**src/rtl/grey_pkg.sv**
```systemverilog
// Shared types and constants for the grey counter reader: digit geometry,
// Johnson digit codes, FSM state encoding and the code-to-BCD decoder.
package grey_pkg;

    localparam int NDIGITS = 12;
    localparam int CODE_W  = 5;
    localparam int BCD_W   = 4;
    localparam int RAW_W   = NDIGITS * CODE_W;
    localparam int VAL_W   = NDIGITS * BCD_W;
    localparam int IO_W    = 8;
    localparam int SEL_W   = 6;

    localparam logic [CODE_W-1:0] JC_0 = 5'b00000;
    localparam logic [CODE_W-1:0] JC_1 = 5'b00001;
    localparam logic [CODE_W-1:0] JC_2 = 5'b00011;
    localparam logic [CODE_W-1:0] JC_3 = 5'b00111;
    localparam logic [CODE_W-1:0] JC_4 = 5'b01111;
    localparam logic [CODE_W-1:0] JC_5 = 5'b11111;
    localparam logic [CODE_W-1:0] JC_6 = 5'b11110;
    localparam logic [CODE_W-1:0] JC_7 = 5'b11100;
    localparam logic [CODE_W-1:0] JC_8 = 5'b11000;
    localparam logic [CODE_W-1:0] JC_9 = 5'b10000;

    typedef enum logic [1:0] {
        ST_IDLE,
        ST_SLOT,
        ST_CMP,
        ST_DONE
    } state_e;

    typedef struct packed {
        logic             valid;
        logic [BCD_W-1:0] nibble;
    } bcd_t;

    // Unrecognised patterns report nibble F with valid cleared.
    function automatic bcd_t johnson_to_bcd(input logic [CODE_W-1:0] code);
        bcd_t r;
        r.valid  = 1'b1;
        r.nibble = 4'hF;
        case (code)
            JC_0:    r.nibble = 4'd0;
            JC_1:    r.nibble = 4'd1;
            JC_2:    r.nibble = 4'd2;
            JC_3:    r.nibble = 4'd3;
            JC_4:    r.nibble = 4'd4;
            JC_5:    r.nibble = 4'd5;
            JC_6:    r.nibble = 4'd6;
            JC_7:    r.nibble = 4'd7;
            JC_8:    r.nibble = 4'd8;
            JC_9:    r.nibble = 4'd9;
            default: r.valid  = 1'b0;
        endcase
        return r;
    endfunction

endpackage

```
**src/rtl/grey_reader_if.sv**
```systemverilog
// Bundle between the reader, the grey counter it scans and the host that
// requests scans; master is the reader side, slave the counter/host side.
interface grey_reader_if;
    import grey_pkg::*;

    logic             start;
    logic [IO_W-1:0]  io_out;
    logic [SEL_W-1:0] sel;
    logic             busy;
    logic             done;
    logic [VAL_W-1:0] value;
    logic             bad_code;
    logic             stale;

    modport master (
        input  start, io_out,
        output sel, busy, done, value, bad_code, stale
    );

    modport slave (
        output start, io_out,
        input  sel, busy, done, value, bad_code, stale
    );

endinterface

```
**src/rtl/grey_digit_decode.sv**
```systemverilog
// Combinational decode of one Johnson-coded digit to {valid, BCD nibble}.
module grey_digit_decode
    import grey_pkg::*;
(
    input  logic [CODE_W-1:0] code_i,
    output logic              valid_o,
    output logic [BCD_W-1:0]  bcd_o
);

    bcd_t dec;

    always_comb begin
        dec     = johnson_to_bcd(code_i);
        valid_o = dec.valid;
        bcd_o   = dec.nibble;
    end

endmodule

```
**src/rtl/grey_reader.sv**
```systemverilog
// Double-pass scanning reader for the 12-digit grey counter; a value is only
// published once two consecutive raw passes agree or the retries run out.
module grey_reader
    import grey_pkg::*;
#(
    parameter int unsigned SETTLE    = 1,
    parameter int unsigned MAX_RETRY = 3
) (
    input  logic          CLK,
    input  logic          RST,
    grey_reader_if.master bus
);

    localparam logic [3:0] SETTLE_C = 4'(SETTLE);
    localparam logic [2:0] RETRY_C  = 3'(MAX_RETRY);
    localparam logic [3:0] LAST_IDX = 4'(NDIGITS - 1);

    state_e           state_q, state_d;
    logic [3:0]       idx_q, idx_d;
    logic             pass_q, pass_d;
    logic [2:0]       retry_q, retry_d;
    logic [3:0]       cnt_q, cnt_d;
    logic [RAW_W-1:0] buf_a_q, buf_a_d;
    logic [RAW_W-1:0] buf_b_q, buf_b_d;
    logic [VAL_W-1:0] value_q, value_d;
    logic             bad_q, bad_d;
    logic             stale_q, stale_d;

    logic [CODE_W-1:0]  code_in;
    logic [NDIGITS-1:0] dec_valid;
    logic [VAL_W-1:0]   dec_value;
    int unsigned        slot_lsb;
    logic               unused_io_hi;

    assign code_in      = bus.io_out[CODE_W-1:0];
    assign unused_io_hi = ^bus.io_out[IO_W-1:CODE_W];
    assign slot_lsb     = 32'(idx_q) * CODE_W;

    for (genvar g = 0; g < NDIGITS; g++) begin : g_dec
        grey_digit_decode u_dec (
            .code_i  (buf_b_q[g*CODE_W +: CODE_W]),
            .valid_o (dec_valid[g]),
            .bcd_o   (dec_value[g*BCD_W +: BCD_W])
        );
    end

    // NOTE: state is updated only with non-blocking assignments so every
    // register samples the pre-edge values of its neighbours.
    // NOTE: the pass buffers are plain flops and are reset with the rest, so
    // a fresh scan never compares against leftovers from an aborted one.
    always_ff @(posedge CLK or posedge RST) begin
        if (RST) begin
            state_q <= ST_IDLE;
            idx_q   <= '0;
            pass_q  <= 1'b0;
            retry_q <= '0;
            cnt_q   <= '0;
            buf_a_q <= '0;
            buf_b_q <= '0;
            value_q <= '0;
            bad_q   <= 1'b0;
            stale_q <= 1'b0;
        end else begin
            state_q <= state_d;
            idx_q   <= idx_d;
            pass_q  <= pass_d;
            retry_q <= retry_d;
            cnt_q   <= cnt_d;
            buf_a_q <= buf_a_d;
            buf_b_q <= buf_b_d;
            value_q <= value_d;
            bad_q   <= bad_d;
            stale_q <= stale_d;
        end
    end

    // NOTE: every _d takes its hold value first so no path leaves it
    // unassigned and no latch is inferred.
    always_comb begin
        state_d = state_q;
        idx_d   = idx_q;
        pass_d  = pass_q;
        retry_d = retry_q;
        cnt_d   = cnt_q;
        buf_a_d = buf_a_q;
        buf_b_d = buf_b_q;
        value_d = value_q;
        bad_d   = bad_q;
        stale_d = stale_q;

        unique case (state_q)
            ST_IDLE: begin
                if (bus.start) begin
                    state_d = ST_SLOT;
                    idx_d   = '0;
                    pass_d  = 1'b0;
                    retry_d = '0;
                    cnt_d   = '0;
                end
            end

            ST_SLOT: begin
                if (cnt_q == SETTLE_C) begin
                    cnt_d = '0;
                    if (!pass_q) begin
                        buf_a_d[slot_lsb +: CODE_W] = code_in;
                    end else begin
                        buf_b_d[slot_lsb +: CODE_W] = code_in;
                    end
                    if (idx_q == LAST_IDX) begin
                        idx_d  = '0;
                        pass_d = ~pass_q;
                        if (pass_q) begin
                            state_d = ST_CMP;
                        end
                    end else begin
                        idx_d = idx_q + 4'd1;
                    end
                end else begin
                    cnt_d = cnt_q + 4'd1;
                end
            end

            ST_CMP: begin
                if (buf_a_q != buf_b_q && retry_q < RETRY_C) begin
                    state_d = ST_SLOT;
                    retry_d = retry_q + 3'd1;
                    pass_d  = 1'b0;
                    idx_d   = '0;
                    cnt_d   = '0;
                end else begin
                    // Raw-code agreement, or retries exhausted: publish B.
                    state_d = ST_DONE;
                    value_d = dec_value;
                    bad_d   = ~&dec_valid;
                    stale_d = (buf_a_q != buf_b_q);
                end
            end

            ST_DONE: begin
                state_d = ST_IDLE;
            end

            default: begin
                state_d = ST_IDLE;
            end
        endcase
    end

    always_comb begin
        bus.sel      = {2'b00, idx_q};
        bus.busy     = (state_q == ST_SLOT) || (state_q == ST_CMP);
        bus.done     = (state_q == ST_DONE);
        bus.value    = value_q;
        bus.bad_code = bad_q;
        bus.stale    = stale_q;
    end

endmodule
```
**src/flat_wrapper.sv**
```systemverilog
// flat-port wrapper written by rule: the top's interface ports become plain ports
module grey_reader_flat import grey_pkg::*;
#(
    parameter int unsigned SETTLE    = 1,
    parameter int unsigned MAX_RETRY = 3
)
  (CLK, RST, bus_start, bus_io_out, bus_sel, bus_busy, bus_done, bus_value, bus_bad_code, bus_stale);
  grey_reader_if bus_i ();
  input  logic CLK;
  input  logic RST;
  input wire logic [$bits(bus_i.start)-1:0] bus_start;
  input wire logic [$bits(bus_i.io_out)-1:0] bus_io_out;
  output wire logic [$bits(bus_i.sel)-1:0] bus_sel;
  output wire logic [$bits(bus_i.busy)-1:0] bus_busy;
  output wire logic [$bits(bus_i.done)-1:0] bus_done;
  output wire logic [$bits(bus_i.value)-1:0] bus_value;
  output wire logic [$bits(bus_i.bad_code)-1:0] bus_bad_code;
  output wire logic [$bits(bus_i.stale)-1:0] bus_stale;
  assign bus_i.start = bus_start;
  assign bus_i.io_out = bus_io_out;
  assign bus_sel = bus_i.sel;
  assign bus_busy = bus_i.busy;
  assign bus_done = bus_i.done;
  assign bus_value = bus_i.value;
  assign bus_bad_code = bus_i.bad_code;
  assign bus_stale = bus_i.stale;
  grey_reader #(.SETTLE(SETTLE), .MAX_RETRY(MAX_RETRY)) u_core (.CLK(CLK), .RST(RST), .bus(bus_i));
endmodule
```
**config.mk**
```make
export PLATFORM = asap7
export DESIGN_NAME = grey_reader_flat
export DESIGN_NICKNAME = d
export VERILOG_FILES = /design/src/rtl/grey_pkg.sv /design/src/rtl/grey_reader_if.sv /design/src/rtl/grey_digit_decode.sv /design/src/rtl/grey_reader.sv /design/src/flat_wrapper.sv
export SDC_FILE = /design/constraint.sdc
export NUM_CORES = 1
export LEC_CHECK = 0
export BUFFER_PORTS_ARGS = -buffer_cell BUFx2_ASAP7_75t_R
export CAP_MARGIN = 20
export CORE_ASPECT_RATIO = 0.7
export CORE_UTILIZATION = 40
export CORNER = BC
export CTS_CLUSTER_SIZE = 14
export DETAILED_ROUTE_END_ITERATION = 10
export PLACE_DENSITY_LB_ADDON = 0.12
export SETUP_SLACK_MARGIN = 15.0
export SLEW_MARGIN = 20
export SYNTH_ARGS = -nofsm -noshare
export SYNTH_HDL_FRONTEND = slang
export SYNTH_SLANG_ARGS = --single-unit
```
**constraint.sdc**
```tcl
# times in ps, capacitances in fF
create_clock -name CLK -period 1261 [get_ports CLK]
set_clock_uncertainty 10 [all_clocks]
set_input_delay 315.25 -clock CLK [delete_from_list [all_inputs] [get_ports CLK]]
set_output_delay 315.25 -clock CLK [all_outputs]
set_load 1 [all_outputs]
```
**asap7_excerpts/config.mk**
```make
# Excerpt of asap7/config.mk
# A value set with ?= is a default, which the design's own settings replace.
export DONT_USE_CELLS          = *x1p*_ASAP7* *xp*_ASAP7*
export DONT_USE_CELLS          += SDF* ICG*
export MIN_ROUTING_LAYER       ?= M2
export MIN_CLK_ROUTING_LAYER   ?= M4
export MAX_ROUTING_LAYER       ?= M7
```
**asap7_excerpts/tech.lef**
```lef
# Excerpt of asap7/lef/asap7_tech_1x_201209.lef
LAYER M2
  TYPE ROUTING ;
  DIRECTION HORIZONTAL ;
  WIDTH 0.018 ;
  PITCH 0.045 0.036 ;
END M2
LAYER M3
  TYPE ROUTING ;
  DIRECTION VERTICAL ;
  PITCH 0.036 ;
  WIDTH 0.018 ;
END M3
LAYER M4
  TYPE ROUTING ;
  DIRECTION HORIZONTAL ;
  PITCH 0.048 ;
  WIDTH 0.024 ;
END M4
LAYER M5
  TYPE ROUTING ;
  DIRECTION VERTICAL ;
  PITCH 0.048 ;
  WIDTH 0.024 ;
END M5
LAYER M6
  TYPE ROUTING ;
  DIRECTION HORIZONTAL ;
  PITCH 0.064 ;
  WIDTH 0.032 ;
END M6
LAYER M7
  TYPE ROUTING ;
  DIRECTION VERTICAL ;
  PITCH 0.064 ;
  WIDTH 0.032 ;
  TYPE ROUTING ;
  DIRECTION VERTICAL ;
END M7
# Excerpt of asap7/lef/asap7sc7p5t_28_R_1x_220121a.lef
SITE asap7sc7p5t
  CLASS CORE ;
  SIZE 0.054 BY 0.270 ;
END asap7sc7p5t
```
**asap7_excerpts/setRC.tcl**
```tcl
# Excerpt of asap7/setRC.tcl
# kohm/um and fF/um, for estimates until the routed wires are extracted.
set_layer_rc -layer M2 -resistance 4.62311E-02 -capacitance 1.84542E-01
set_layer_rc -layer M3 -resistance 3.63251E-02 -capacitance 1.53955E-01
set_layer_rc -layer M4 -resistance 2.03083E-02 -capacitance 1.89434E-01
set_layer_rc -layer M5 -resistance 1.93005E-02 -capacitance 1.71593E-01
set_layer_rc -layer M6 -resistance 1.18619E-02 -capacitance 1.76146E-01
set_layer_rc -layer M7 -resistance 1.25311E-02 -capacitance 1.47030E-01
set_wire_rc -signal -resistance 3.23151E-02 -capacitance 1.73323E-01
set_wire_rc -clock -resistance 5.13971E-02 -capacitance 1.44549E-01
```
**asap7_excerpts/cells.lib**
```liberty
/* Excerpt of the cell library that the flow read, with its values unchanged. Cells: for some kinds
   of gate, the type with the most total area after synthesis of run 1. It also covers part of the
   worst setup path after synthesis of run 1. Delay tables are given for some arcs of that path.
   Further tables are examples, with their first few index points only. Units and nominal
   conditions, the same in each file, are given once. Other cells, attributes and tables are
   omitted. */
/* asap7/lib/NLDM/asap7sc7p5t_AO_RVT_FF_nldm_211120.lib.gz */
library (asap7sc7p5t_AO_RVT_FF_nldm_211120) {
  delay_model : table_lookup;
  capacitive_load_unit (1,ff);
  leakage_power_unit : "1pW";
  time_unit : "1ps";
  voltage_unit : "1V";
  nom_temperature : 0;
  nom_voltage : 0.77;
  operating_conditions (PVT_0P77V_0C) {
    process : 1;
    temperature : 0;
    voltage : 0.77;
  }
  cell (AO21x1_ASAP7_75t_R) {
    area : 0.08748;
    leakage_power () {
      value : 82.0151;
    }
    pin (Y) {
      direction : output;
      function : "(A1 * A2) + (B)";
      max_capacitance : 46.08;
    }
    pin (A1) {
      direction : input;
      capacitance : 0.620008;
    }
    pin (A2) {
      direction : input;
      capacitance : 0.634173;
    }
    pin (B) {
      direction : input;
      capacitance : 0.634463;
    }
  }
}
/* asap7/lib/NLDM/asap7sc7p5t_INVBUF_RVT_FF_nldm_220122.lib.gz */
library (asap7sc7p5t_INVBUF_RVT_FF_nldm_211120) {
  lu_table_template (delay_template_7x7_x1) {
    variable_1 : input_net_transition;
    variable_2 : total_output_net_capacitance;
  }
  cell (INVx1_ASAP7_75t_R) {
    area : 0.04374;
    pin (Y) {
      direction : output;
      function : "!A";
      max_capacitance : 46.08;
      timing () {
        related_pin : "A";
        timing_sense : negative_unate;
        timing_type : combinational;
        cell_fall (delay_template_7x7_x1) {
          index_1 ("5, 10, 20, 40, 80, 160, 320");
          index_2 ("0.72, 1.44, 2.88, 5.76, 11.52, 23.04, 46.08");
          values ( \
            "4.69356, 6.37879, 9.72935, 16.3992, 29.7051, 56.2699, 109.458", \
            "5.91043, 7.93671, 11.3697, 17.9746, 31.2557, 57.8164, 110.967", \
            "7.4414, 10.1602, 14.3589, 21.2492, 34.4354, 61.0358, 114.182", \
            "9.35102, 13.0167, 18.6943, 27.2499, 40.9069, 67.4718, 120.526", \
            "11.6061, 16.525, 24.021, 35.6269, 53.035, 80.1167, 133.667", \
            "14.0438, 20.6049, 30.6629, 45.8437, 69.4384, 104.651, 159.314", \
            "15.9662, 24.7547, 38.2493, 58.9832, 90.5531, 137.12, 207.424" \
          );
        }
      }
    }
    pin (A) {
      direction : input;
      capacitance : 0.683716;
    }
  }
}
/* asap7/lib/NLDM/asap7sc7p5t_OA_RVT_FF_nldm_211120.lib.gz */
library (asap7sc7p5t_OA_RVT_FF_nldm_211120) {
  cell (OA21x2_ASAP7_75t_R) {
    area : 0.10206;
    leakage_power () {
      value : 118.393;
    }
    pin (Y) {
      direction : output;
      function : "(A1 * B) + (A2 * B)";
      max_capacitance : 92.16;
    }
    pin (A1) {
      direction : input;
      capacitance : 0.618357;
    }
    pin (A2) {
      direction : input;
      capacitance : 0.64849;
    }
    pin (B) {
      direction : input;
      capacitance : 0.636321;
    }
  }
}
/* asap7/lib/NLDM/asap7sc7p5t_SIMPLE_RVT_FF_nldm_211120.lib.gz */
library (asap7sc7p5t_SIMPLE_RVT_FF_nldm_250407) {
  lu_table_template (delay_template_7x7) {
    variable_1 : input_net_transition;
    variable_2 : total_output_net_capacitance;
  }
  cell (NAND2x1_ASAP7_75t_R) {
    area : 0.08748;
    cell_leakage_power : 73.0228;
    leakage_power () {
      value : 73.0228;
    }
    pin (Y) {
      direction : output;
      function : "(!A) + (!B)";
      max_capacitance : 46.08;
      timing () {
        related_pin : "A";
        timing_sense : negative_unate;
        timing_type : combinational;
        cell_rise (delay_template_7x7) {
          index_1 ("5, 10, 20, 40, 80, 160, 320");
          index_2 ("0.72, 1.44, 2.88, 5.76, 11.52, 23.04, 46.08");
          values ( \
            "7.75494, 9.7572, 13.6493, 21.2951, 36.4812, 66.7706, 127.311", \
            "9.39398, 11.4082, 15.3268, 23.0008, 38.2052, 68.507, 129.047", \
            "12.2943, 14.6909, 18.764, 26.4519, 41.6977, 72.0438, 132.584", \
            "16.4925, 19.5726, 24.8797, 33.49, 48.736, 79.0879, 139.679", \
            "22.6271, 26.6672, 33.6571, 44.9163, 62.784, 93.2773, 153.858", \
            "31.9254, 37.2873, 46.4897, 61.2265, 84.8613, 121.191, 182.38", \
            "47.13, 54.009, 65.6682, 85.2453, 116.418, 164.373, 238.201" \
          );
        }
      }
    }
    pin (A) {
      direction : input;
      capacitance : 1.07898;
    }
    pin (B) {
      direction : input;
      capacitance : 1.08055;
    }
  }
}
/* asap7/lib/NLDM/asap7sc7p5t_SEQ_RVT_FF_nldm_220123.lib */
library (asap7sc7p5t_SEQ_RVT_FF_nldm_220123) {
  lu_table_template (delay_template_7x7) {
    variable_1 : input_net_transition;
    variable_2 : total_output_net_capacitance;
  }
  power_lut_template (passive_power_template_7x1) {
    variable_1 : input_transition_time;
  }
  cell (DFFASRHQNx1_ASAP7_75t_R) {
    area : 0.37908;
    leakage_power () {
      value : 190.671;
    }
    pin (QN) {
      direction : output;
      function : "IQN";
      max_capacitance : 46.08;
      timing () {
        related_pin : "CLK";
        timing_sense : non_unate;
        timing_type : rising_edge;
        cell_rise (delay_template_7x7) {
          index_1 ("5, 10, 20, 40, 80, 160, 320");
          index_2 ("0.72, 1.44, 2.88, 5.76, 11.52, 23.04, 46.08");
          values ( \
            "36.9439, 40.4758, 46.3054, 55.9834, 72.4464, 103.23, 163.707", \
            "38.459, 42.001, 47.8334, 57.5094, 74.0094, 104.727, 165.441", \
            "41.1668, 44.7092, 50.5411, 60.2201, 76.7139, 107.432, 168.159", \
            "45.1073, 48.6359, 54.4694, 64.1477, 80.6348, 111.372, 172.001", \
            "50.24, 53.786, 59.6159, 69.2883, 85.7843, 116.456, 177.253", \
            "56.9003, 60.432, 66.263, 75.9417, 92.3965, 123.158, 183.723", \
            "64.9872, 68.507, 74.3301, 83.9773, 100.474, 131.281, 191.669" \
          );
        }
      }
    }
    pin (CLK) {
      direction : input;
      capacitance : 0.503152;
      internal_power () {
        when : "(!D * !RESETN * !SETN * !QN)";
        rise_power (passive_power_template_7x1) {
          index_1 ("5, 10");
          values ( \
            "0.3345, 0.32966" \
          );
        }
      }
    }
    pin (D) {
      direction : input;
      capacitance : 0.623429;
    }
    pin (RESETN) {
      direction : input;
      capacitance : 0.802909;
    }
    pin (SETN) {
      direction : input;
      capacitance : 1.16446;
    }
    ff (IQN,IQNN) {
      clear : "!SETN";
      clocked_on : "CLK";
      next_state : "!D";
      preset : "!RESETN";
    }
  }
}
```
# Use of the excerpt's cells after synthesis of run 1
# synth_cell_usage
cell_type	count	total_area_um2
DFFASRHQNx1	184	69.751
AO21x1	101	8.835
OA21x2	84	8.573
NAND2x1	96	8.398
INVx1	119	5.205
other types (36)	600	64.721
all cells	1184	165.483

# Slew, load and delay along the worst setup path after synthesis of run 1
# OpenSTA, ideal clock, no wires.
# synth_launch
path_kind	register to output
launch_clock_arrival_ps	0.0
# synth_path_arcs
cell_type	pins	edges	input_transition_ps	fanout	load_fF	arc_delay_ps	t_out_ps
DFFASRHQNx1	CLK -> QN	rise -> rise	0.0	1	0.58	34.7	34.7
BUFx2	A -> Y	rise -> rise	12.5	9	7.87	24.3	59.0
INVx1	A -> Y	rise -> fall	26.2	4	2.81	15.5	74.5
NAND2x1	A -> Y	fall -> rise	19.4	6	5.32	25.1	99.5
NAND2x1	A -> Y	rise -> fall	37.7	1	1.00	9.7	109.3
# synth_path_end
arrival_ps	109.3
t_required_ps	935.7
setup_slack_ps	826.5

==> results of run 1 <==
[routing by layer]
metal | vias up | global-route usage [%] | routed length (µm)
M1 | 4144 | - | -
M2 | 6750 | 23.4 | 1650
M3 | 572 | 16.3 | 1690
M4 | 78 | 2.87 | 311
M5 | 0 | 1.46 | 56
M6 | 0 | 0 | 0
M7 | - | 0 | 0
[worst max-delay path, stage by stage (launching register included)]
cell and delay [ps]:
DFFASRHQNx1 66, INVx1 27, NAND2x1 23, NAND2x1 17
BUFx2 16
[cell families after synthesis]
logic type      synth area share [%]
compound gates                  21.3
xor+xnor                        6.33
buf+inv                         8.86
flops                           42.1
other cells                   0.0529
simple gates                    21.3
[registers in the layout (all words and copies together) (netlist names)]
name and count:
u_core.bus.value 48, u_core.retry_q 3, u_core.buf_b_q 60, u_core.cnt_q 4, u_core.idx_q 4, u_core.buf_a_q 60, u_core.state_q 2, u_core.bus.bad_code 1
u_core.bus.stale 1, u_core.pass_q 1
[area by class of cell]
class | count | share of cell area (%)
multi-input combinational | 780 | 44.7
tap | 124 | 2.00
clock inverter | 9 | 0.612
sequential | 184 | 38.5
tie | 186 | 4.49
inverter | 120 | 2.92
clock buffer | 23 | 3.64
timing repair buffer | 70 | 3.16
[power by group]
group	internal [mW]	switching [mW]	total (mW)
combinational	0.0327	0.0307	0.0635
sequential	0.164	0.0144	0.178
clock	0.155	0.101	0.256
total	0.351	0.146	0.497
[worst max path at each step]
stage                       from                   to  slack [ps]
5_1_grt        u_core.state_q[0]             bus_busy         716
3_5_place_dp                 RST  u_core.bus.value[1]         786
4_1_cts        u_core.state_q[0]             bus_busy         718
6_report       u_core.state_q[0]             bus_busy         724
3_3_place_gp                 RST  u_core.bus.value[1]         779
2_1_floorplan                RST    u_core.buf_a_q[0]         589
[cells in the final DEF (no fill, tap or decap), types with 3 or more instances in the layout]
master       synthesis  layout
INVx1              119     118
AND4x1              43      43
BUFx16f              0      18
BUFx12               0       4
DFFASRHQNx1        184     184
AND2x2              45      45
AOI211x1             4       4
NOR2x1              96      96
NAND2x1             96      96
AOI22x1              4       4
AO21x1             101     101
AOI21x1             46      46
INVx5                0       6
OA22x2               3       3
OA21x2              84      84
AND3x1              60      60
AO221x1              5       5
AO32x1              24      24
BUFx2               59      63
TIEHIx1              1     184
BUFx8                0       3
OR4x1                6       6
AND5x1              11      11
OR3x1               14      14
OAI21x1              9       9
OA211x2             42      42
BUFx3               15       4
OR2x2                7       7
XNOR2x1             15      15
AO21x2               6       6
XNOR2x2             49      49
==> results.sh, run 1 <==
export IMPL_layout_drive_gt1_share_pct=25.2
export IMPL_p_leak_nw=94.5
export IMPL_cts_tree="done"
export IMPL_crit_type="reg -> out"
export IMPL_synth_top_cell_area_share_pct=42.1
export IMPL_cts_resized_gates=0
export IMPL_fmax_ghz=1.86
export IMPL_outcome="completed"
export IMPL_holdPathStages=1
export IMPL_nets=1370
export IMPL_cts_clk_slew_worst_paths_ps=11
export IMPL_fp_dieW_um=26.3
export IMPL_yosys_register_bits=184
export IMPL_power_total_mw=0.497
export IMPL_gr_usage_all_layers_pct=8.95
export IMPL_clock_latency_ps=64
export IMPL_num_fill_cells=2128
export IMPL_grt_first_pass_wirelength_um=5630
export IMPL_die_y_um=19.0
export IMPL_dp_cells=1462
export IMPL_cts_hold_buf=0
export IMPL_gp_congestion=0.578
export IMPL_clockRootBuffer="BUFx8"
export IMPL_numCtsBuffers=17
export IMPL_yosysUniqueCellTypes=41
export IMPL_dr_pass1_iters=4
export IMPL_drt_total_wl_um=3700
export IMPL_fin_tns_setup_ps=0
export IMPL_slew_headroom_pct=48.3
export IMPL_htree_num_levels=4
export IMPL_period_minus_slack_ps=537
export IMPL_rsz0062_at_grt="no"
export IMPL_synth_commonest_cells="DFFASRHQNx1, INVx1, AO21x1, NAND2x1, NOR2x1"
export IMPL_post_dp_cell_area_um2=173
export IMPL_r2r_cells=8
export IMPL_worst_pin_slew_ps=165
export IMPL_drt_iter0_drc=355
export IMPL_worstHoldStart="u_core.bus.value[9]"
export IMPL_drtAntennaViolNets=0
export IMPL_finalInstanceArea_um2=181
export IMPL_r2r_end="u_core.bus.value[45]"
export IMPL_cp_required_ps=936
export IMPL_yosysMostFrequentCell="DFFASRHQNx1"
export IMPL_ys_async_sr_fraction_pct=100
export IMPL_post_route_util_pct=44.6
export IMPL_core_area_um2=406
export IMPL_yosysWarnings=1
export IMPL_grt_pass1_vias=9977
export IMPL_area_growth_pct=9.50
export IMPL_port_buffers=63
export IMPL_hold_viol_final=0
export IMPL_synth_cells=1184
export IMPL_vias=11500
export IMPL_wl_per_cell_um=2.47
export IMPL_stdcell_count=1496
export IMPL_multiInputGateArea_um2=81.0
export IMPL_n_antenna_cell=0
export IMPL_min_path_type="reg -> reg"
export IMPL_reg2reg_from="u_core.buf_b_q[40]"
export IMPL_rrSetupSlack_ps=900
export IMPL_via_per_inst=7.72
export IMPL_finalCritPeriodShare_pct=42.6
export IMPL_dp_slack_ps=786
export IMPL_clock_sinks=184
export IMPL_dieArea_um2=500
export IMPL_synthesis_area_um2=165
export IMPL_netlist_top_cells_area="DFFASRHQNx1, AO21x1, OA21x2"
export IMPL_drv_cap=0
export IMPL_io_pins=69
export IMPL_cts_setup_buffers=0
export IMPL_grt_max_degree=128
export IMPL_irDropWorstVdd_uv=1460
export IMPL_fin_ws_ps=724
export IMPL_hold_ws_ps=29.1
export IMPL_hpwl_um=2570
export IMPL_p_per_area_mw_per_mm2=2750
export IMPL_clockBufferDepth=2
export IMPL_grt_overflow=0
export IMPL_synthFlopType="DFFASRHQNx1"
export IMPL_std_cell_rows=62
export IMPL_cp_end_kind="primary output"
export IMPL_regArea_um2=69.8
export IMPL_avgSynthCellArea_um2=0.140
export IMPL_cp_arrival_ps=212
export IMPL_start_kind="flop"
export IMPL_slew_violations=0
export IMPL_min_to="u_core.bus.value[9]"
export IMPL_synth_seq_area_share_pct=42.1
export IMPL_post_route_drc_count=0
export IMPL_start_util_pct=40.8
export IMPL_worst_path_max_fanout=9
export IMPL_setup_viol=0
export IMPL_yosysTopAreaCell="DFFASRHQNx1"
No activity file was read; power rests on OpenSTA's default activity.
==> inputs of run 2 (changes only) <==
- ABC_AREA: not set -> 1
- clock period: 1261 -> 560 ps (I/O delays scaled with it)
==> run 2 against run 1 <==
  * Total power rose to 3.4 times the previous value
  * Worst hold slack lost 0.13 ps
  * Flip-flop and latch count stayed put
  * Critical path type unchanged
  * Wire length shrank 6.8%
  * Combinational power grew to 10 times the previous value
  * Critical path depth rose by 1
  * Critical endpoint unchanged
==> results.sh, run 2 <==
export IMPL_drt_iter0_drc=241
export IMPL_period_minus_slack_ps=384
export IMPL_synth_commonest_cells="NOR2x1, DFFASRHQNx1, AO21x1, INVx1, NAND2x1"
export IMPL_std_cell_rows=64
export IMPL_outcome="completed"
export IMPL_vias=11300
export IMPL_yosysTopAreaCell="DFFASRHQNx1"
export IMPL_gr_usage_all_layers_pct=8.06
export IMPL_multiInputGateArea_um2=91.2
export IMPL_area_growth_pct=10.4
export IMPL_htree_num_levels=4
export IMPL_fmax_ghz=2.60
export IMPL_cp_arrival_ps=234
export IMPL_crit_type="reg -> out"
export IMPL_clockBufferDepth=2
export IMPL_drt_total_wl_um=3450
export IMPL_grt_overflow=0
export IMPL_yosysUniqueCellTypes=35
export IMPL_hpwl_um=2420
export IMPL_drtAntennaViolNets=0
export IMPL_post_route_drc_count=0
export IMPL_synth_top_cell_area_share_pct=40.1
export IMPL_drt_m2_wl_um=1620
export IMPL_cts_hold_buf=0
export IMPL_numCtsBuffers=17
export IMPL_grt_first_pass_wirelength_um=5380
export IMPL_layout_common_cells="NOR2x1, DFFASRHQNx1, TIEHIx1"
export IMPL_layout_drive_gt1_share_pct=18.2
export IMPL_die_y_um=19.5
export IMPL_hold_viol_final=0
export IMPL_avgSynthCellArea_um2=0.131
export IMPL_cts_clk_slew_worst_paths_ps=11
export IMPL_critPathMaxStageDelay_ps=53
export IMPL_irDropWorstVdd_uv=3140
export IMPL_netlist_top_cells_area="DFFASRHQNx1, NOR2x1, AO21x1"
export IMPL_fin_ws_ps=176
export IMPL_ys_async_sr_fraction_pct=100
export IMPL_cts_setup_buffers=0
export IMPL_finalCritPeriodShare_pct=68.6
export IMPL_rsz0062_at_grt="no"
export IMPL_worst_path_max_fanout=6
export IMPL_min_to="u_core.retry_q[2]"
export IMPL_synth_cells=1324
export IMPL_start_util_pct=40.5
export IMPL_clock_sinks=184
export IMPL_wl_per_cell_um=2.07
export IMPL_port_buffers=63
export IMPL_worstHoldStart="u_core.retry_q[2]"
export IMPL_path_cells="INVx1 > NOR2x1 > INVx1 > NAND2x1 > BUFx2"
export IMPL_route_m4_wl_um=241
export IMPL_slew_violations=0
export IMPL_clockRootBuffer="BUFx8"
export IMPL_r2r_end="u_core.buf_b_q[19]"
export IMPL_fin_tns_setup_ps=0
export IMPL_fp_dieW_um=26.9
export IMPL_nets=1536
export IMPL_cp_required_ps=410
export IMPL_grt_max_degree=95
export IMPL_post_route_util_pct=44.6
export IMPL_dr_pass1_iters=4
export IMPL_rrSetupSlack_ps=193
export IMPL_r2r_cells=8
export IMPL_synthesis_area_um2=174
export IMPL_synthFlopType="DFFASRHQNx1"
export IMPL_n_antenna_cell=0
export IMPL_cp_end_kind="primary output"
export IMPL_p_per_area_mw_per_mm2=8790
export IMPL_holdPathStages=1
export IMPL_via_per_inst=6.81
export IMPL_final_common_cell="NOR2x1"
export IMPL_synth_seq_area_share_pct=40.1
export IMPL_cts_resized_gates=0
export IMPL_cts_tree="done"
export IMPL_p_leak_nw=106
export IMPL_yosysWarnings=1
export IMPL_grt_pass1_vias=10000
export IMPL_yosys_register_bits=184
export IMPL_slew_headroom_pct=24.7
export IMPL_power_total_mw=1.69
export IMPL_dr_wl_m3_um=1530
export IMPL_clock_latency_ps=64
export IMPL_gp_congestion=0.567
export IMPL_num_fill_cells=2290
export IMPL_reg2reg_from="u_core.cnt_q[0]"
export IMPL_yosysMostFrequentCell="NOR2x1"
export IMPL_drv_cap=0
export IMPL_setup_viol=0
export IMPL_dieArea_um2=524
export IMPL_cp_common_cell="INVx1"
export IMPL_core_area_um2=430
export IMPL_start_kind="flop"
export IMPL_min_path_type="reg -> reg"
export IMPL_dp_slack_ps=207
export IMPL_io_pins=69
export IMPL_worst_pin_slew_ps=241
export IMPL_regArea_um2=69.8
export IMPL_slowest_stage="DFFASRHQNx1"
==> run 2: worst max-delay path: cells and delay by family (launching register included) <==
kind / cells / cell delay [ps]
buf+inv: 3 / 76
flops: 1 / 53
simple gates: 2 / 40
==> run 2: how the worst max path moves through the flow <==
stage,startpoint,to,slack [ps]
2_1_floorplan,RST,u_core.buf_a_q[0],63
3_3_place_gp,u_core.cnt_q[0],u_core.buf_b_q[19],212
3_5_place_dp,u_core.cnt_q[0],u_core.buf_b_q[19],207
4_1_cts,u_core.state_q[0],bus_busy,172
5_1_grt,u_core.state_q[0],bus_busy,162
6_report,u_core.state_q[0],bus_busy,176
==> run 2: stage by stage <==
step                hold slack, ps  instances  area [µm²]
global placement              28.6       1634         185
floorplan                     25.7       1508         182
CTS                           29.1       1663         192
finish                        29.0       1663         192
detailed placement            28.8       1634         185
global route                  30.3       1663         192
==> run 2: cells by family after synthesis <==
family / after synthesis / share of synthesized area (%)
AO/OA/AOI/OAI: 257 / 14.5
XOR/XNOR: 106 / 9.95
buffers and inverters: 233 / 7.48
flip-flops: 184 / 40.1
other: 2 / 0.0503
AND/OR/NAND/NOR: 542 / 28.0
==> run 2: final cells by class <==
type | count | area share, %
Sequential cell | 184 | 36.3
Clock buffer | 23 | 3.35
Inverter | 163 | 3.73
Clock inverter | 6 | 0.243
Tie cell | 186 | 4.24
Timing Repair Buffer | 68 | 2.71
Multi-Input combinational cell | 905 | 47.5
Tap cell | 128 | 1.94
==> run 2: routing by layer <==
| metal | track usage, % | vias to the layer above | share of wire (%) |
|---|---|---|---|
| M7 | 0 | - | 0 |
| M6 | 0 | 0 | 0 |
| M5 | 1.35 | 0 | 1.6 |
| M4 | 2.21 | 73 | 7.0 |
| M2 | 21.7 | 6440 | 47 |
| M1 | - | 4351 | - |
| M3 | 14.4 | 461 | 44 |
==> run 2: power breakdown <==
group	total, mW	internal (mW)	leakage, nW	switching [mW]
Sequential	0.495	0.398	18.8	0.0974
Clock	0.542	0.334	6.73	0.208
Combinational	0.651	0.318	80.4	0.333
Total	1.69	1.05	106	0.639
==> inputs of run 3 (changes only) <==
- clock period: 560 -> 346 ps (I/O delays scaled with it)
==> run 3 against run 2 <==
  * Final cell count rose by 0.90%
  * Combinational power rose by 63%
  * First-iteration DRC count rose by 8.3%
  * Sequential share of layout area fell by 0.22 points
  * Register-to-register slack got worse by 140 ps
  * Critical path depth did not move
  * Critical path type unchanged
  * Cell area rose by 0.61%
==> results.sh, run 3 (synthesis results as in run 2) <==
export IMPL_rrSetupSlack_ps=53
export IMPL_power_total_mw=2.72
export IMPL_post_route_drc_count=0
export IMPL_n_antenna_cell=0
export IMPL_path_cells="INVx1 > NOR2x1 > INVx2 > NAND2x1 > BUFx2"
export IMPL_clockBufferDepth=2
export IMPL_cp_required_ps=250
export IMPL_power_switching_mw=1.06
export IMPL_clkPwrFrac_pct=31.8
export IMPL_grt_first_pass_wirelength_um=5370
export IMPL_finalInstanceArea_um2=193
export IMPL_htree_num_levels=4
export IMPL_r2r_end="u_core.bus.value[29]"
export IMPL_setup_viol=0
export IMPL_grt_pass1_vias=9994
export IMPL_fmax_ghz=3.14
export IMPL_via_per_inst=6.82
export IMPL_vias=11400
export IMPL_min_path_type="in -> async"
export IMPL_final_common_cell="NOR2x1"
export IMPL_rsz0062_at_grt="no"
export IMPL_p_leak_nw=107
export IMPL_cp_end_kind="primary output"
export IMPL_critPathMaxStageDelay_ps=54
export IMPL_grt_overflow=0
export IMPL_outcome="completed"
export IMPL_wl_per_cell_um=2.06
export IMPL_cts_clk_slew_worst_paths_ps=12
export IMPL_r2r_cells=12
export IMPL_reg2reg_from="u_core.buf_b_q[30]"
export IMPL_dieArea_um2=524
export IMPL_fin_tns_setup_ps=0
export IMPL_clockRootBuffer="BUFx8"
export IMPL_slew_violations=0
export IMPL_hold_ws_ps=25.4
export IMPL_hold_viol_final=0
export IMPL_fp_dieW_um=26.9
export IMPL_drt_total_wl_um=3460
export IMPL_layout_common_cells="NOR2x1, DFFASRHQNx1, TIEHIx1"
export IMPL_die_y_um=19.5
export IMPL_slew_headroom_pct=62.6
export IMPL_start_kind="flop"
export IMPL_layout_drive_gt1_share_pct=19.1
export IMPL_post_dp_cell_area_um2=186
export IMPL_cp_arrival_ps=222
export IMPL_start_util_pct=40.5
export IMPL_drtAntennaViolNets=0
export IMPL_cts_tree="done"
export IMPL_power_internal_mw=1.66
export IMPL_p_seq_share_pct=29.2
export IMPL_grt_max_degree=52
export IMPL_port_buffers=63
export IMPL_std_cell_rows=64
export IMPL_num_fill_cells=2237
export IMPL_period_minus_slack_ps=319
export IMPL_irDropWorstVdd_uv=6390
export IMPL_hpwl_um=2500
export IMPL_finalCritPeriodShare_pct=92.1
export IMPL_crit_type="reg -> out"
export IMPL_worst_pin_slew_ps=120
export IMPL_cp_buffers_inverters=3
export IMPL_clock_sinks=184
export IMPL_p_per_area_mw_per_mm2=14100
export IMPL_clock_latency_ps=62
export IMPL_numCtsBuffers=17
export IMPL_swShare_pct=38.9
export IMPL_dr_pass1_iters=6
export IMPL_post_route_util_pct=44.9
export IMPL_area_growth_pct=11.0
export IMPL_slowest_stage="DFFASRHQNx1"
export IMPL_gp_congestion=0.564
export IMPL_drv_cap=0
export IMPL_worst_path_max_fanout=6
export IMPL_drt_iter0_drc=261
export IMPL_p_comb_share_pct=39.1
export IMPL_nets=1548
export IMPL_core_area_um2=430
export IMPL_gr_usage_all_layers_pct=8.06
export IMPL_crit_family="buffers and inverters"
export IMPL_io_pins=69
run 3: worst register-to-register path, delay by kind of cell (launching register included):
kind	cells	stage delay, ps
buffers and inverters	2	44
XOR/XNOR	1	30
AND/OR/NAND/NOR	7	104
AO/OA/AOI/OAI	2	31
flip-flops	1	57
run 3: how the worst max path moves through the flow:
stage / from / end / slack, ps / cells past startpoint
2_1_floorplan: RST / u_core.buf_a_q[0] / 81 / 1
3_3_place_gp: u_core.buf_b_q[30] / u_core.bus.value[15] / 59 / 12
3_5_place_dp: u_core.buf_b_q[30] / u_core.bus.value[9] / 58 / 12
4_1_cts: u_core.state_q[0] / bus_busy / 23 / 5
5_1_grt: u_core.state_q[0] / bus_busy / 16 / 5
6_report: u_core.state_q[0] / bus_busy / 27 / 5
run 3: cell type report:
cell class	count	area [µm²]	share of cell area [%]
clock buffer	20	5.83	3.02
clock inverter	12	1.09	0.566
inverter	163	7.19	3.72
multi-input combinational	905	91.2	47.2
sequential	184	69.8	36.1
tap	128	3.73	1.93
tie	186	8.14	4.21
timing repair buffer	80	6.31	3.27
run 3: metrics by stage:
stage | setup slack [ps] | cells
after floorplan | 80.7 | 1508
after global placement | 59.1 | 1646
after detailed placement | 57.9 | 1646
after CTS | 23.4 | 1678
after global routing | 15.7 | 1678
final | 27.2 | 1678
run 3: what timing repair did:
| item | 4_1_cts | 5_1_grt |
|---|---|---|
| setup buffers | 0 | 0 |
| setup endpoints to repair | 1 | 0 |
| hold buffers | 0 | 0 |
| resized for setup | 1 | 0 |
run 3: metal layers:
metal	track usage (%)	vias up	wire (µm)
M1	-	4382	-
M2	21.8	6551	1650
M3	14.4	435	1560
M4	1.99	68	200
M5	1.38	0	51
M6	0	0	0
M7	0	-	0
run 3: power groups by stage:
stage | sequential, mW | clock, mW | combinational [mW]
detailed placement | 0.807 | 0 | 1.06
finish | 0.795 | 0.865 | 1.06
global placement | 0.807 | 0 | 1.06
global route | 0.804 | 0.904 | 1.12
CTS | 0.796 | 0.878 | 1.07
floorplan | 0.752 | 0 | 1.02
